===== config.mk =====
export PLATFORM = asap7
export DESIGN_NAME = multicycle_control_flat
export DESIGN_NICKNAME = d
export VERILOG_FILES = /design/src/rtl/multicycle_control_pkg.sv /design/src/rtl/multicycle_control_if.sv /design/src/rtl/multicycle_control_mem_watchdog.sv /design/src/rtl/multicycle_control.sv /design/src/flat_wrapper.sv
export SDC_FILE = /design/constraint.sdc
export NUM_CORES = 1
export LEC_CHECK = 0
export BUFFER_PORTS_ARGS = -buffer_cell BUFx2_ASAP7_75t_R
export CORE_ASPECT_RATIO = 1.1
export CORE_MARGIN = 1.2
export CORE_UTILIZATION = 55
export CORNER = TC
export CTS_BUF_LIST = BUFx4_ASAP7_75t_R BUFx8_ASAP7_75t_R BUFx16f_ASAP7_75t_R
export DETAILED_ROUTE_END_ITERATION = 8
export PLACE_DENSITY_LB_ADDON = 0.3
export SLEW_MARGIN = 20
export SYNTH_ARGS = -nofsm -noshare
export SYNTH_HDL_FRONTEND = slang
export SYNTH_SLANG_ARGS = --single-unit

===== constraint.sdc =====
# times in ps, capacitances in fF
create_clock -name clk -period 410 [get_ports clk]
set_input_delay 20.5 -clock clk [delete_from_list [all_inputs] [get_ports clk]]
set_output_delay 20.5 -clock clk [all_outputs]
set_load 0.5 [all_outputs]

===== src/rtl/multicycle_control_pkg.sv =====
// Shared definitions for the multicycle RV32 sequencing controller.
// Contents: state encodings, opcode constants, ALU operation codes,
// PC source codes, trap cause codes and the DECODE dispatch helper.
package multicycle_control_pkg;

    typedef enum logic [3:0] {
        S_FETCH    = 4'd0,
        S_DECODE   = 4'd1,
        S_IEXEC    = 4'd2,
        S_LUI      = 4'd3,
        S_ALU_WB   = 4'd4,
        S_MEM_ADDR = 4'd5,
        S_MEM_RD   = 4'd6,
        S_MEM_WB   = 4'd7,
        S_MEM_WR   = 4'd8,
        S_BRANCH   = 4'd9,
        S_JAL      = 4'd10,
        S_TRAP     = 4'd15
    } state_t;

    localparam logic [6:0] OP_LUI    = 7'b0110111;
    localparam logic [6:0] OP_JAL    = 7'b1101111;
    localparam logic [6:0] OP_BRANCH = 7'b1100011;
    localparam logic [6:0] OP_LOAD   = 7'b0000011;
    localparam logic [6:0] OP_STORE  = 7'b0100011;
    localparam logic [6:0] OP_IMM    = 7'b0010011;

    localparam logic [2:0] F3_BYTE = 3'b000;
    localparam logic [2:0] F3_WORD = 3'b010;

    localparam logic [2:0] ALU_PASS_B = 3'b000;
    localparam logic [2:0] ALU_BRANCH = 3'b001;
    localparam logic [2:0] ALU_LOAD   = 3'b010;
    localparam logic [2:0] ALU_STORE  = 3'b011;
    localparam logic [2:0] ALU_IMM    = 3'b100;

    localparam logic [1:0] PC_PLUS4  = 2'b00;
    localparam logic [1:0] PC_BRANCH = 2'b01;
    localparam logic [1:0] PC_JUMP   = 2'b10;

    localparam logic [1:0] CAUSE_NONE    = 2'b00;
    localparam logic [1:0] CAUSE_ILLEGAL = 2'b01;
    localparam logic [1:0] CAUSE_IMEM    = 2'b10;
    localparam logic [1:0] CAUSE_DMEM    = 2'b11;

    // First execute state for an instruction; S_TRAP marks it illegal.
    // Only byte and word stores exist on this datapath.
    function automatic state_t decode_dispatch(input logic [6:0] opcode,
                                               input logic [2:0] funct3);
        state_t target;
        target = S_TRAP;
        case (opcode)
            OP_LUI:    target = S_LUI;
            OP_JAL:    target = S_JAL;
            OP_BRANCH: target = S_BRANCH;
            OP_LOAD:   target = S_MEM_ADDR;
            OP_STORE:  target = (funct3 == F3_BYTE || funct3 == F3_WORD) ? S_MEM_ADDR : S_TRAP;
            OP_IMM:    target = S_IEXEC;
            default:   target = S_TRAP;
        endcase
        return target;
    endfunction

endpackage


===== src/rtl/multicycle_control_if.sv =====
// Memory handshake bundle between the controller and the instruction/data
// memories.
//   imem_req   : instruction fetch request (controller -> memory)
//   imem_ready : instruction data valid (memory -> controller)
//   dmem_req   : data access request
//   dmem_we    : data access is a write
//   sb         : data write is a single byte
//   dmem_ready : data access complete
interface multicycle_control_if;
    logic imem_req;
    logic imem_ready;
    logic dmem_req;
    logic dmem_we;
    logic sb;
    logic dmem_ready;

    modport master (
        output imem_req, dmem_req, dmem_we, sb,
        input  imem_ready, dmem_ready
    );

    modport slave (
        input  imem_req, dmem_req, dmem_we, sb,
        output imem_ready, dmem_ready
    );
endinterface


===== src/rtl/multicycle_control_mem_watchdog.sv =====
// Memory-wait watchdog.
//   clk, reset : clock, asynchronous active-high reset
//   clear      : zero the count (state change)
//   enable     : a wait cycle is in progress (request pending, not ready)
//   timeout    : count already at MEM_TIMEOUT and still waiting
// A ready seen while the count sits at MEM_TIMEOUT drops enable, so the
// timeout does not fire and the normal transition wins.
module mem_watchdog #(
    parameter int TIMEOUT_W   = 4,
    parameter int MEM_TIMEOUT = 15
) (
    input  logic clk,
    input  logic reset,
    input  logic clear,
    input  logic enable,
    output logic timeout
);
    logic [TIMEOUT_W-1:0] count_reg;
    logic [TIMEOUT_W-1:0] count_next;

    always_comb begin
        count_next = count_reg;
        if (clear)
            count_next = '0;
        else if (enable)
            count_next = count_reg + 1'b1;
    end

    always_ff @(posedge clk or posedge reset) begin
        if (reset)
            count_reg <= '0;
        else
            count_reg <= count_next;
    end

    assign timeout = enable && (count_reg == TIMEOUT_W'(MEM_TIMEOUT));
endmodule


===== src/rtl/multicycle_control.sv =====
// Multicycle sequencing controller for the RV32 datapath.
// Ports: clk/reset; opcode/funct3 from the IR; comp (branch condition);
// mem (handshake bundle, master side); datapath enables ir_write, pc_write,
// opnd_write, reg_write, aluout_write; selects pc_src, alu_src, alu_op,
// mem_to_reg; debug state; sticky trap/trap_cause; retired counter.
// Outputs are decoded from the state; FETCH write enables and the memory
// wait transitions are qualified by the ready inputs.
module multicycle_control
    import multicycle_control_pkg::*;
#(
    parameter int TIMEOUT_W   = 4,
    parameter int MEM_TIMEOUT = 15,
    parameter int RETIRE_W    = 16
) (
    input  logic                clk,
    input  logic                reset,
    input  logic [6:0]          opcode,
    input  logic [2:0]          funct3,
    input  logic                comp,
    multicycle_control_if.master mem,
    output logic                ir_write,
    output logic                pc_write,
    output logic [1:0]          pc_src,
    output logic                opnd_write,
    output logic                reg_write,
    output logic                alu_src,
    output logic [2:0]          alu_op,
    output logic                aluout_write,
    output logic                mem_to_reg,
    output logic [3:0]          state,
    output logic                trap,
    output logic [1:0]          trap_cause,
    output logic [RETIRE_W-1:0] retired
);
    state_t              state_reg, state_next;
    logic                trap_reg;
    logic [1:0]          trap_cause_reg, cause_next;
    logic [RETIRE_W-1:0] retired_reg;
    logic                retire;
    logic                wd_enable, wd_timeout;
    logic                imem_req, dmem_req, dmem_we, sb;

    mem_watchdog #(
        .TIMEOUT_W   (TIMEOUT_W),
        .MEM_TIMEOUT (MEM_TIMEOUT)
    ) u_watchdog (
        .clk     (clk),
        .reset   (reset),
        .clear   (state_next != state_reg),
        .enable  (wd_enable),
        .timeout (wd_timeout)
    );

    always_ff @(posedge clk or posedge reset) begin
        if (reset) begin
            state_reg      <= S_FETCH;
            trap_reg       <= 1'b0;
            trap_cause_reg <= CAUSE_NONE;
            retired_reg    <= '0;
        end else begin
            state_reg <= state_next;
            if (state_next == S_TRAP && state_reg != S_TRAP) begin
                trap_reg       <= 1'b1;
                trap_cause_reg <= cause_next;
            end
            if (retire)
                retired_reg <= retired_reg + 1'b1;
        end
    end

    always_comb begin
        state_next   = state_reg;
        cause_next   = CAUSE_NONE;
        retire       = 1'b0;
        wd_enable    = 1'b0;
        imem_req     = 1'b0;
        ir_write     = 1'b0;
        pc_write     = 1'b0;
        pc_src       = PC_PLUS4;
        opnd_write   = 1'b0;
        reg_write    = 1'b0;
        alu_src      = 1'b0;
        alu_op       = ALU_PASS_B;
        aluout_write = 1'b0;
        dmem_req     = 1'b0;
        dmem_we      = 1'b0;
        sb           = 1'b0;
        mem_to_reg   = 1'b0;
        case (state_reg)
            S_FETCH: begin
                imem_req  = 1'b1;
                wd_enable = !mem.imem_ready;
                if (mem.imem_ready) begin
                    ir_write   = 1'b1;
                    pc_write   = 1'b1;
                    state_next = S_DECODE;
                end else if (wd_timeout) begin
                    state_next = S_TRAP;
                    cause_next = CAUSE_IMEM;
                end
            end
            S_DECODE: begin
                opnd_write = 1'b1;
                state_next = decode_dispatch(opcode, funct3);
                cause_next = CAUSE_ILLEGAL;
            end
            S_IEXEC: begin
                alu_src      = 1'b1;
                alu_op       = ALU_IMM;
                aluout_write = 1'b1;
                state_next   = S_ALU_WB;
            end
            S_LUI: begin
                alu_src      = 1'b1;
                alu_op       = ALU_PASS_B;
                aluout_write = 1'b1;
                state_next   = S_ALU_WB;
            end
            S_ALU_WB: begin
                reg_write  = 1'b1;
                state_next = S_FETCH;
                retire     = 1'b1;
            end
            S_MEM_ADDR: begin
                alu_src      = 1'b1;
                aluout_write = 1'b1;
                if (opcode == OP_STORE) begin
                    alu_op     = ALU_STORE;
                    state_next = S_MEM_WR;
                end else begin
                    alu_op     = ALU_LOAD;
                    state_next = S_MEM_RD;
                end
            end
            S_MEM_RD: begin
                dmem_req  = 1'b1;
                wd_enable = !mem.dmem_ready;
                if (mem.dmem_ready) begin
                    state_next = S_MEM_WB;
                end else if (wd_timeout) begin
                    state_next = S_TRAP;
                    cause_next = CAUSE_DMEM;
                end
            end
            S_MEM_WB: begin
                reg_write  = 1'b1;
                mem_to_reg = 1'b1;
                state_next = S_FETCH;
                retire     = 1'b1;
            end
            S_MEM_WR: begin
                dmem_req  = 1'b1;
                dmem_we   = 1'b1;
                sb        = (funct3 == F3_BYTE);
                wd_enable = !mem.dmem_ready;
                if (mem.dmem_ready) begin
                    state_next = S_FETCH;
                    retire     = 1'b1;
                end else if (wd_timeout) begin
                    state_next = S_TRAP;
                    cause_next = CAUSE_DMEM;
                end
            end
            S_BRANCH: begin
                alu_op     = ALU_BRANCH;
                pc_src     = PC_BRANCH;
                pc_write   = comp;
                state_next = S_FETCH;
                retire     = 1'b1;
            end
            S_JAL: begin
                pc_src     = PC_JUMP;
                pc_write   = 1'b1;
                state_next = S_FETCH;
                retire     = 1'b1;
            end
            S_TRAP: begin
                state_next = S_TRAP;
            end
            default: begin
                state_next = S_TRAP;
                cause_next = CAUSE_ILLEGAL;
            end
        endcase
    end

    assign mem.imem_req = imem_req;
    assign mem.dmem_req = dmem_req;
    assign mem.dmem_we  = dmem_we;
    assign mem.sb       = sb;

    assign state      = state_reg;
    assign trap       = trap_reg;
    assign trap_cause = trap_cause_reg;
    assign retired    = retired_reg;
endmodule


===== src/flat_wrapper.sv =====
// flat-port wrapper written by rule: the top's interface ports become plain ports
module multicycle_control_flat import multicycle_control_pkg::*;
#(
    parameter int TIMEOUT_W   = 4,
    parameter int MEM_TIMEOUT = 15,
    parameter int RETIRE_W    = 16
)
  (clk, reset, opcode, funct3, comp, ir_write, pc_write, pc_src, opnd_write, reg_write, alu_src, alu_op, aluout_write, mem_to_reg, state, trap, trap_cause, retired, mem_imem_req, mem_dmem_req, mem_dmem_we, mem_sb, mem_imem_ready, mem_dmem_ready);
  multicycle_control_if mem_i ();
  input  logic clk;
  input  logic reset;
  input  logic [6:0] opcode;
  input  logic [2:0] funct3;
  input  logic comp;
  output logic ir_write;
  output logic pc_write;
  output logic [1:0] pc_src;
  output logic opnd_write;
  output logic reg_write;
  output logic alu_src;
  output logic [2:0] alu_op;
  output logic aluout_write;
  output logic mem_to_reg;
  output logic [3:0] state;
  output logic trap;
  output logic [1:0] trap_cause;
  output logic [RETIRE_W-1:0] retired;
  output wire logic [$bits(mem_i.imem_req)-1:0] mem_imem_req;
  output wire logic [$bits(mem_i.dmem_req)-1:0] mem_dmem_req;
  output wire logic [$bits(mem_i.dmem_we)-1:0] mem_dmem_we;
  output wire logic [$bits(mem_i.sb)-1:0] mem_sb;
  input wire logic [$bits(mem_i.imem_ready)-1:0] mem_imem_ready;
  input wire logic [$bits(mem_i.dmem_ready)-1:0] mem_dmem_ready;
  assign mem_imem_req = mem_i.imem_req;
  assign mem_dmem_req = mem_i.dmem_req;
  assign mem_dmem_we = mem_i.dmem_we;
  assign mem_sb = mem_i.sb;
  assign mem_i.imem_ready = mem_imem_ready;
  assign mem_i.dmem_ready = mem_dmem_ready;
  multicycle_control #(.TIMEOUT_W(TIMEOUT_W), .MEM_TIMEOUT(MEM_TIMEOUT), .RETIRE_W(RETIRE_W)) u_core (.clk(clk), .reset(reset), .opcode(opcode), .funct3(funct3), .comp(comp), .mem(mem_i), .ir_write(ir_write), .pc_write(pc_write), .pc_src(pc_src), .opnd_write(opnd_write), .reg_write(reg_write), .alu_src(alu_src), .alu_op(alu_op), .aluout_write(aluout_write), .mem_to_reg(mem_to_reg), .state(state), .trap(trap), .trap_cause(trap_cause), .retired(retired));
endmodule

=== After elaboration in Yosys (flattened, before gate mapping) ===
Cells that the tools add are included.

* Bits in registers: 27
* Input port bits: 15
* Output and inout port bits: 39
* Logic and storage cells: 75

* Add/subtract/negate cells: 2
* Equal/unequal tests: 22
* Mux-type cells: 32
* Reduce and logical (&&, ||, !) cells: 14

{| class="wikitable"
|+ Operators with widths
! cell !! count
|-
| 4-bit two-way mux || 8
|-
| 4-bit case mux with 7 select lines || 1
|-
| 4-bit == test (second input constant) || 6
|-
| 4-bit case mux with 6 select lines || 1
|-
| 16-bit by 1-bit adder with 16-bit output (second input constant) || 1
|-
| 4-bit by 3-bit == test with 1-bit output (second input constant) || 4
|-
| 7-bit by 6-bit == test with 1-bit output (second input constant) || 2
|-
| 7-bit == test (second input constant) || 2
|-
| 1-bit two-way mux || 12
|-
| 3-bit case mux with 3 select lines || 1
|-
| 4-bit by 2-bit == test with 1-bit output (second input constant) || 2
|-
| 2-bit two-way mux || 4
|-
| 8-bit OR reduction || 1
|-
| 7-bit by 2-bit == test with 1-bit output (second input constant) || 1
|-
| 7-bit by 5-bit == test with 1-bit output (second input constant) || 1
|-
| 2-bit case mux with 3 select lines || 1
|-
| 2-bit OR reduction || 3
|-
| 4-bit by 1-bit adder with 4-bit output (second input constant) || 1
|-
| 4-bit by 1-bit == test with 1-bit output (second input constant) || 1
|-
| 4-bit zero test || 1
|-
| 4-bit inequality test || 1
|-
| 4-bit inequality test (second input constant) || 1
|-
| 1-bit case mux with 2 select lines || 2
|-
| 2-bit case mux with 2 select lines || 1
|-
| 9 further kinds || 11
|}

=== Depth between registers and ports, before layout ===
Gate-level depths: netlist (run 1).

* Depth after elaboration: 9
* Depth in mapped cells: 9
* Depth with buffers taken out: 8

=== Hierarchy ===
A second synthesis (run 1) with hierarchy kept.

* Cell total of the unflattened synthesis: 212
* Area, all modules: 27.498 sq um

{| class="wikitable"
|+ By module, submodules not included
! module !! instances !! cells an instance !! area each (sq um) !! sequential area each (sq um)
|-
| multicycle_control || 1 || 188 || 24.319 || 8.719
|-
| mem_watchdog || 1 || 24 || 3.178 || 1.516
|}

=== Least setup slack after synthesis (run 1) ===
Ideal clock, no wire load.

* Kind: register to register
* From: reg u_core.state_reg[1] (netlist: u_core.state[1])
* To: reg u_core.retired_reg[14] (netlist: u_core.retired[14])
* Setup time: 24.2 ps
* Data arrival time: 340.7 ps
* Data required time: 385.8 ps
* Slack: 45.1 ps
* Stages on the path, launching flop included: 8
* Buffers on the path: 0
* Period minus slack after synthesis: 364.9 ps
* Path through: DFFASRHQNx1 INVx4 OA211x2 AOI211x1 OR4x2 OR5x2 OR5x1 XNOR2x1

* Longest elaborated chain between the ends: 3
* Elaborated cells on any way between the ends: 7
* Classes of those cells: 5 x eq/ne; 1 x mux; 1 x reduce/logical

{| class="wikitable"
|+ RTL lines
! what !! line !! RTL
|-
| start, declared || multicycle_control.sv:35 || <nowiki>state_t state_reg, state_next;</nowiki>
|-
| start signal, assigned || multicycle_control.sv:61 || <nowiki>state_reg <= state_next;</nowiki>
|-
| 4-bit by 3-bit == test with 1-bit output or 4-bit == test (tied branches) || multicycle_control.sv:89 || <nowiki>case (state_reg)</nowiki>
|-
| 4-bit OR reduction (no source line) || - ||
|-
| 1-bit case mux with 2 select lines * || multicycle_control.sv:89 ||
|-
| end signal, assigned || multicycle_control.sv:67 || <nowiki>retired_reg <= retired_reg + 1'b1;</nowiki>
|-
| end, declared || multicycle_control.sv:38 || <nowiki>logic [RETIRE_W-1:0] retired_reg;</nowiki>
|}

Mark *: on every way between the ends. The rest lies on a longest branch, timed or not.
A chain may end at the register's enable or synchronous reset.

=== Final worst setup path (run 1) ===
* From: reg u_core.state_reg[2] (netlist: u_core.state[2])
* To: reg u_core.retired_reg[14] (netlist: u_core.retired[14])

Same word-level chain as after synthesis.

==> flow_metrics.py, run 1 <==
metrics = {
    "timing": {
        "relSlewSlack_pct": 31.20,
        "fin_tns_setup_ps": 0,
        "skew_ps": 4.007,
        "finalSetupViolCount": 0,
        "fin_crit_sh_pct": 95.19,
        "worstMarginPinSlew_ps": 220.2,
        "fmax_mhz": 2562,
        "hold_viol": 0,
        "whs_ps": 15.42,
        "min_period_ps": 390.3,
        "rsz0062_at_grt": "false",
        "final_max_slew_viol_count": 0,
    },
    "clock_tree": {
        "tritoncts": "done",
        "cts_buffers": 3,
        "clk_latency_ps": 56,
        "cts-resized-gates": 0,
        "clkTransAtPathRegs_ps": 31,
        "postCtsSetupRepairBufs": 0,
        "cts_buffer_depth": 2,
        "clock-sinks": 27,
        "ctsRootBufferMaster": "BUFx4",
        "htree_levels": 1,
        "postCtsHoldBufs": 0,
    },
    "logic_synthesis": {
        "netlist_area_um2": 28.74,
        "syn_inst": 218,
        "ys_warn_count": 1,
        "syn_avg_cell_area_um2": 0.1318,
        "ys.flop_type": "DFFASRHQNx1",
        "synth_seq_area_share_pct": 35.62,
        "synth_cell_types": 40,
        "synthArstFlopShare_pct": 100.0,
        "ys_seq_elements": 27,
    },
    "worst_setup_path": {
        "crit_arrival_ps": 430,
        "r2r_slack_ps": 20,
        "crit_type": "flip-flop to flip-flop",
        "reg2reg_to": "u_core.retired[14]",
        "r2r_start": "u_core.state[2]",
        "startpoint": "u_core.state[2]",
        "crit_required_ps": 449,
        "start_kind": "flip-flop",
        "reg2reg_depth": 7,
        "critPathCaptureType": "flip-flop",
        "path_max_fanout": 8,
    },
    "power_and_ir_drop": {
        "p_int_uw": 252.7,
        "total_leakage_power_nw": 27.70,
        "p_comb_share_pct": 63.6,
        "p_switching_uw": 189.2,
        "clkPwrFrac_pct": 9.3,
        "ir_worst_vdd_mv": 2.854,
        "p_per_area_nw_per_um2": 12390,
        "swShare_pct": 42.81,
        "p_seq_share_pct": 27.1,
    },
    "floorplan": {
        "io_pins": 54,
        "core.rowCount": 27,
        "die_y_um": 9.980,
        "fp.coreArea_um2": 49.60,
        "die_area_um2": 92.72,
        "dieWidth_um": 9.291,
        "initial_utilization_pct": 57.94,
    },
    "status": {
        "status": "completed",
    },
    "detailed_routing": {
        "firstDrtPassIters": 4,
        "drt_iter0_markers": 72,
        "drc": 0,
        "vias_per_cell": 6.297,
        "wl_um": 582,
        "route.vias.total": 2229,
        "postRouteAntennaNets": 0,
        "wl_per_cell_um": 1.644,
    },
    "global_route": {
        "grt_max_degree": 28,
        "grt_pass1_vias": 2148,
        "grt_pass1_wl_um": 968,
        "track_usage_pct": 7.937,
        "overflow": 0,
    },
    "placement": {
        "postPlaceCellArea_um2": 35.24,
        "dpl.hpwl_um": 488.3,
        "io_buffers": 53,
        "gp_congestion": 0.5404,
    },
    "final_layout": {
        "largest_reg_flops": 16,
        "drive_above_1_share_pct": 43.67,
        "num-nets-final": 316,
        "most-common-layout-cells": "BUFx2, INVx1, DFFASRHQNx1, TIEHIx1, AND2x2",
        "fin_area_um2": 35.66,
        "areaGrowthSynthToFinish_pct": 24.10,
        "n_fill_cell": 287,
        "layout_commonest_cell": "BUFx2",
        "num_antenna_cells": 0,
    },
    "min_path": {
        "hp-class": "primary input to asynchronous set/reset pin",
    },
    "job": {
        "maxCapViolCount": 0,
    },
}
-- synthesized netlist by cell type (2+ instances only) --
cell type    instances  share of area [%]
AND4x1               4                1.4
BUFx2                5                1.3
INVx1               32                4.9
XOR2x2               2                1.1
NAND2x1             11                3.3
NOR2x1              14                4.3
XNOR2x1              2                1.2
OR2x2                7                2.1
XNOR2x2             12                6.7
OR4x1                7                2.5
OA33x2               2                1.0
OAI21x1              5                2.0
AOI211x1             3                1.8
OR3x1               11                3.3
AND3x1              10                3.0
AND5x1               3                1.2
OA21x2              10                3.6
DFFASRHQNx1         27                 36
OA211x2              6                2.4
AND2x2              16                4.9
BUFx3                3               0.91
OR4x2                2               0.81
AO21x1               7                2.1
-- cells by family (layout without fill, tap and decap cells) --
kind of cell	after synthesis	in the layout	share of synthesized area [%]
AO/OA/AOI/OAI	37	37	15.42
AND/OR/NAND/NOR	93	93	31.46
XOR/XNOR	16	16	9.031
other	1	27	0.1522
buffers and inverters	44	100	8.321
flip-flops	27	27	35.62
-- routing by layer --
metal | share of wire, % | routed length, µm | track usage [%] | vias to the layer above
M1 | - | - | - | 863
M2 | 34 | 200 | 17.23 | 1176
M3 | 49 | 286 | 15.92 | 154
M4 | 10 | 59 | 2.006 | 36
M5 | 6.0 | 35 | 3.505 | 0
M6 | 0 | 0 | 0 | 0
M7 | 0 | 0 | 0 | -
-- metrics by stage --
stage                     util (%)  power (mW)  cells  worst slack, ps
final                        71.90      0.4420    354            19.72
after global routing         71.90      0.4619    354            11.40
after CTS                    71.90      0.4433    354            20.14
after detailed placement     71.05      0.4031    350            19.48
after global placement       71.05      0.3986    350            26.45
after floorplan                  -      0.3378    244            45.09
-- cell type report --
type	count	area [µm²]	share of cell area [%]
clock buffer	3	0.3062	0.8585
clock inverter	1	0.1166	0.3271
inverter	35	1.618	4.538
multi-input combinational	146	16.07	45.05
sequential	27	10.24	28.70
tap	54	1.575	4.415
tie	27	1.181	3.312
timing repair buffer	61	4.564	12.80
-- power by group through the flow --
stage	Sequential (mW)	Clock, mW	Combinational, mW
2_1_floorplan	0.117	0	0.221
3_3_place_gp	0.121	0	0.277
3_5_place_dp	0.122	0	0.281
4_1_cts	0.120	0.0411	0.282
5_1_grt	0.122	0.0431	0.297
6_report	0.120	0.0411	0.281
-- worst max-delay path by stage --
stage	to	slack (ps)	cells past startpoint
2_1_floorplan	u_core.retired[14]	45	7
3_3_place_gp	u_core.retired[14]	26	7
3_5_place_dp	u_core.retired[14]	19	7
4_1_cts	u_core.retired[14]	20	7
5_1_grt	u_core.retired[14]	11	7
6_report	u_core.retired[14]	20	7
-- critical path, stage by stage, from the launching register on --
cell         delay, ps
DFFASRHQNx1         98
INVx3               28
AND2x4              24
AOI211x1            31
OR4x2               53
OR5x2               67
OR5x1               56
XNOR2x1             14
(Power assumes the default switching activity.)
==> run 2, diff against run 1 <==
ABC_AREA = 1   (was not set)
==> run 2 against run 1 <==
Compared with the run above: sequential cell count unchanged; utilization decreased by 2.6 points; die area increased by 10%; via count increased by 2.4%; register-to-register slack improved by 22 ps; critical path type unchanged; highest routed layer unchanged.
==> flow_metrics.py, run 2 <==
metrics = {
    "status": {
        "status": "completed",
    },
    "worst_setup_path": {
        "reg2reg_to": "u_core.u_watchdog.count_reg[3]",
        "critPathCaptureType": "flip-flop",
        "crit_required_ps": 447,
        "crit_arrival_ps": 406,
        "r2r_slack_ps": 42,
        "crit_type": "flip-flop to flip-flop",
        "reg2reg_depth": 10,
        "start_kind": "flip-flop",
        "r2r_start": "u_core.state[2]",
        "path_max_fanout": 6,
    },
    "detailed_routing": {
        "wl_um": 570,
        "postRouteAntennaNets": 0,
        "drc": 0,
        "drt_iter0_markers": 50,
        "firstDrtPassIters": 4,
        "wl_per_cell_um": 1.425,
        "vias_per_cell": 5.705,
        "route.vias.total": 2282,
    },
    "final_layout": {
        "largest_reg_flops": 16,
        "layout_commonest_cell": "BUFx2",
        "fin_area_um2": 39.57,
        "num-nets-final": 358,
        "areaGrowthSynthToFinish_pct": 20.89,
        "drive_above_1_share_pct": 34.21,
        "most-common-layout-cells": "BUFx2, INVx1, NOR2x1",
        "num_antenna_cells": 0,
    },
    "timing": {
        "fin_tns_setup_ps": 0,
        "min_period_ps": 368.3,
        "finalSetupViolCount": 0,
        "worstMarginPinSlew_ps": 104.2,
        "final_max_slew_viol_count": 0,
        "fin_crit_sh_pct": 89.83,
        "fmax_mhz": 2715,
        "hold_viol": 0,
        "rsz0062_at_grt": "false",
        "skew_ps": 3.557,
        "relSlewSlack_pct": 67.45,
    },
    "logic_synthesis": {
        "ys.flop_type": "DFFASRHQNx1",
        "syn_inst": 259,
        "synth_seq_area_share_pct": 31.27,
        "ys_seq_elements": 27,
        "synth_area_leaders": "DFFASRHQNx1, NOR2x1, NAND2x1",
        "syn_avg_cell_area_um2": 0.1264,
        "yosysTopAreaCell": "DFFASRHQNx1",
        "synthArstFlopShare_pct": 100.0,
        "synth_commonest_cells": "INVx1, NOR2x1, NAND2x1, DFFASRHQNx1, OAI21x1",
        "netlist_area_um2": 32.73,
        "synth_cell_types": 32,
        "synth.most_common_cell": "INVx1",
        "synth_top_area_share_pct": 31.27,
        "ys_warn_count": 1,
    },
    "global_route": {
        "overflow": 0,
        "grt_pass1_wl_um": 965,
        "grt_max_degree": 28,
        "grt_pass1_vias": 2144,
        "track_usage_pct": 7.090,
    },
    "power_and_ir_drop": {
        "ir_worst_vdd_mv": 2.953,
        "total_leakage_power_nw": 29.95,
        "p_per_area_nw_per_um2": 12230,
    },
    "clock_tree": {
        "ctsRootBufferMaster": "BUFx4",
        "htree_levels": 1,
        "clock-sinks": 27,
        "cts-resized-gates": 0,
        "tritoncts": "done",
        "cts_buffer_depth": 2,
        "clkTransAtPathRegs_ps": 30,
        "postCtsHoldBufs": 0,
        "clk_latency_ps": 56,
        "cts_buffers": 3,
        "postCtsSetupRepairBufs": 0,
    },
    "placement": {
        "io_buffers": 53,
        "dpl.hpwl_um": 498.4,
        "gp_congestion": 0.5465,
        "postPlaceCellArea_um2": 38.74,
    },
    "min_path": {
        "hp-class": "primary input to asynchronous set/reset pin",
    },
    "job": {
        "maxCapViolCount": 0,
    },
    "floorplan": {
        "die_y_um": 10.49,
        "io_pins": 54,
        "core.rowCount": 29,
        "die_area_um2": 102.3,
        "initial_utilization_pct": 57.34,
        "fp.coreArea_um2": 57.08,
        "dieWidth_um": 9.755,
    },
}
-- run 2: cell types whose count changed after synthesis, moves of 7 or more --
cell     previous run  this run
NOR2x1             14        33
INVx1              32        50
NAND2x1            11        28
XOR2x2              2        13
OAI21x1             5        15
XNOR2x2            12         2
AOI21x1             1        10
NAND2x2             1        10
NOR3x1              1        10
OR3x1              11         3
AND3x1             10         3
OA21x2             10         3
-- run 2: worst max-delay path by stage --
stage / from / endpoint / slack (ps) / cells past startpoint
finish: u_core.state[2] / u_core.u_watchdog.count_reg[3] / 42 / 10
floorplan: u_core.state[2] / u_core.u_watchdog.count_reg[0] / 95 / 11
global route: u_core.state[2] / u_core.u_watchdog.count_reg[3] / 28 / 11
CTS: u_core.state[2] / u_core.u_watchdog.count_reg[3] / 42 / 10
detailed placement: u_core.state[2] / u_core.u_watchdog.count_reg[3] / 42 / 10
global placement: u_core.state[2] / u_core.u_watchdog.count_reg[2] / 42 / 10
-- run 2: metal layers --
metal | vias up | GRT usage, % | routed length (µm)
M7 | - | 0 | 0
M6 | 0 | 0 | 0
M5 | 0 | 2.177 | 24
M4 | 30 | 1.904 | 47
M3 | 124 | 14.87 | 289
M2 | 1207 | 15.33 | 208
M1 | 921 | - | -
-- run 2: kinds of logic after synthesis --
group / Yosys count / synth area share, %
buffers and inverters: 61 / 10.42
AO/OA/AOI/OAI: 39 / 13.01
other: 1 / 0.1336
flip-flops: 27 / 31.27
XOR/XNOR: 16 / 7.884
AND/OR/NAND/NOR: 115 / 37.28
-- run 2: final cells by class --
| type | count | area (µm²) |
|---|---|---|
| Multi-Input combinational cell | 170 | 19.04 |
| Tap cell | 58 | 1.691 |
| Fill cell | 325 | 17.51 |
| Tie cell | 27 | 1.181 |
| Sequential cell | 27 | 10.24 |
| Clock buffer | 3 | 0.3062 |
| Clock inverter | 1 | 0.08748 |
| Timing Repair Buffer | 58 | 4.389 |
| Inverter | 56 | 2.639 |
-- run 2: power by group --
part	internal, mW	total (mW)	switching (mW)
sequential	0.0929	0.122	0.0290
combinational	0.131	0.322	0.192
clock	0.0146	0.0398	0.0251
-- run 2: per-stage QoR --
step	power [mW]	hold slack, ps	setup WS [ps]	util [%]	std cells
after global routing	0.5064	2.263	28.41	69.32	400
after global placement	0.4452	56.00	42.17	67.87	392
after floorplan	0.3980	41.45	94.67	-	285
after detailed placement	0.4472	55.92	41.66	67.87	392
final	0.4841	1.493	41.70	69.32	400
after CTS	0.4862	10.30	42.10	68.56	396
-- run 2: critical path, cell delays in order, from the launching register on --
cell	delay, ps
DFFASRHQNx1	104
NAND2x2	44
NOR2x2	27
NAND2x2	20
INVx2	12
AOI21x1	23
OAI21x1	15
AOI21x1	27
XOR2x1	30
OAI21x1	28
NOR3x1	17
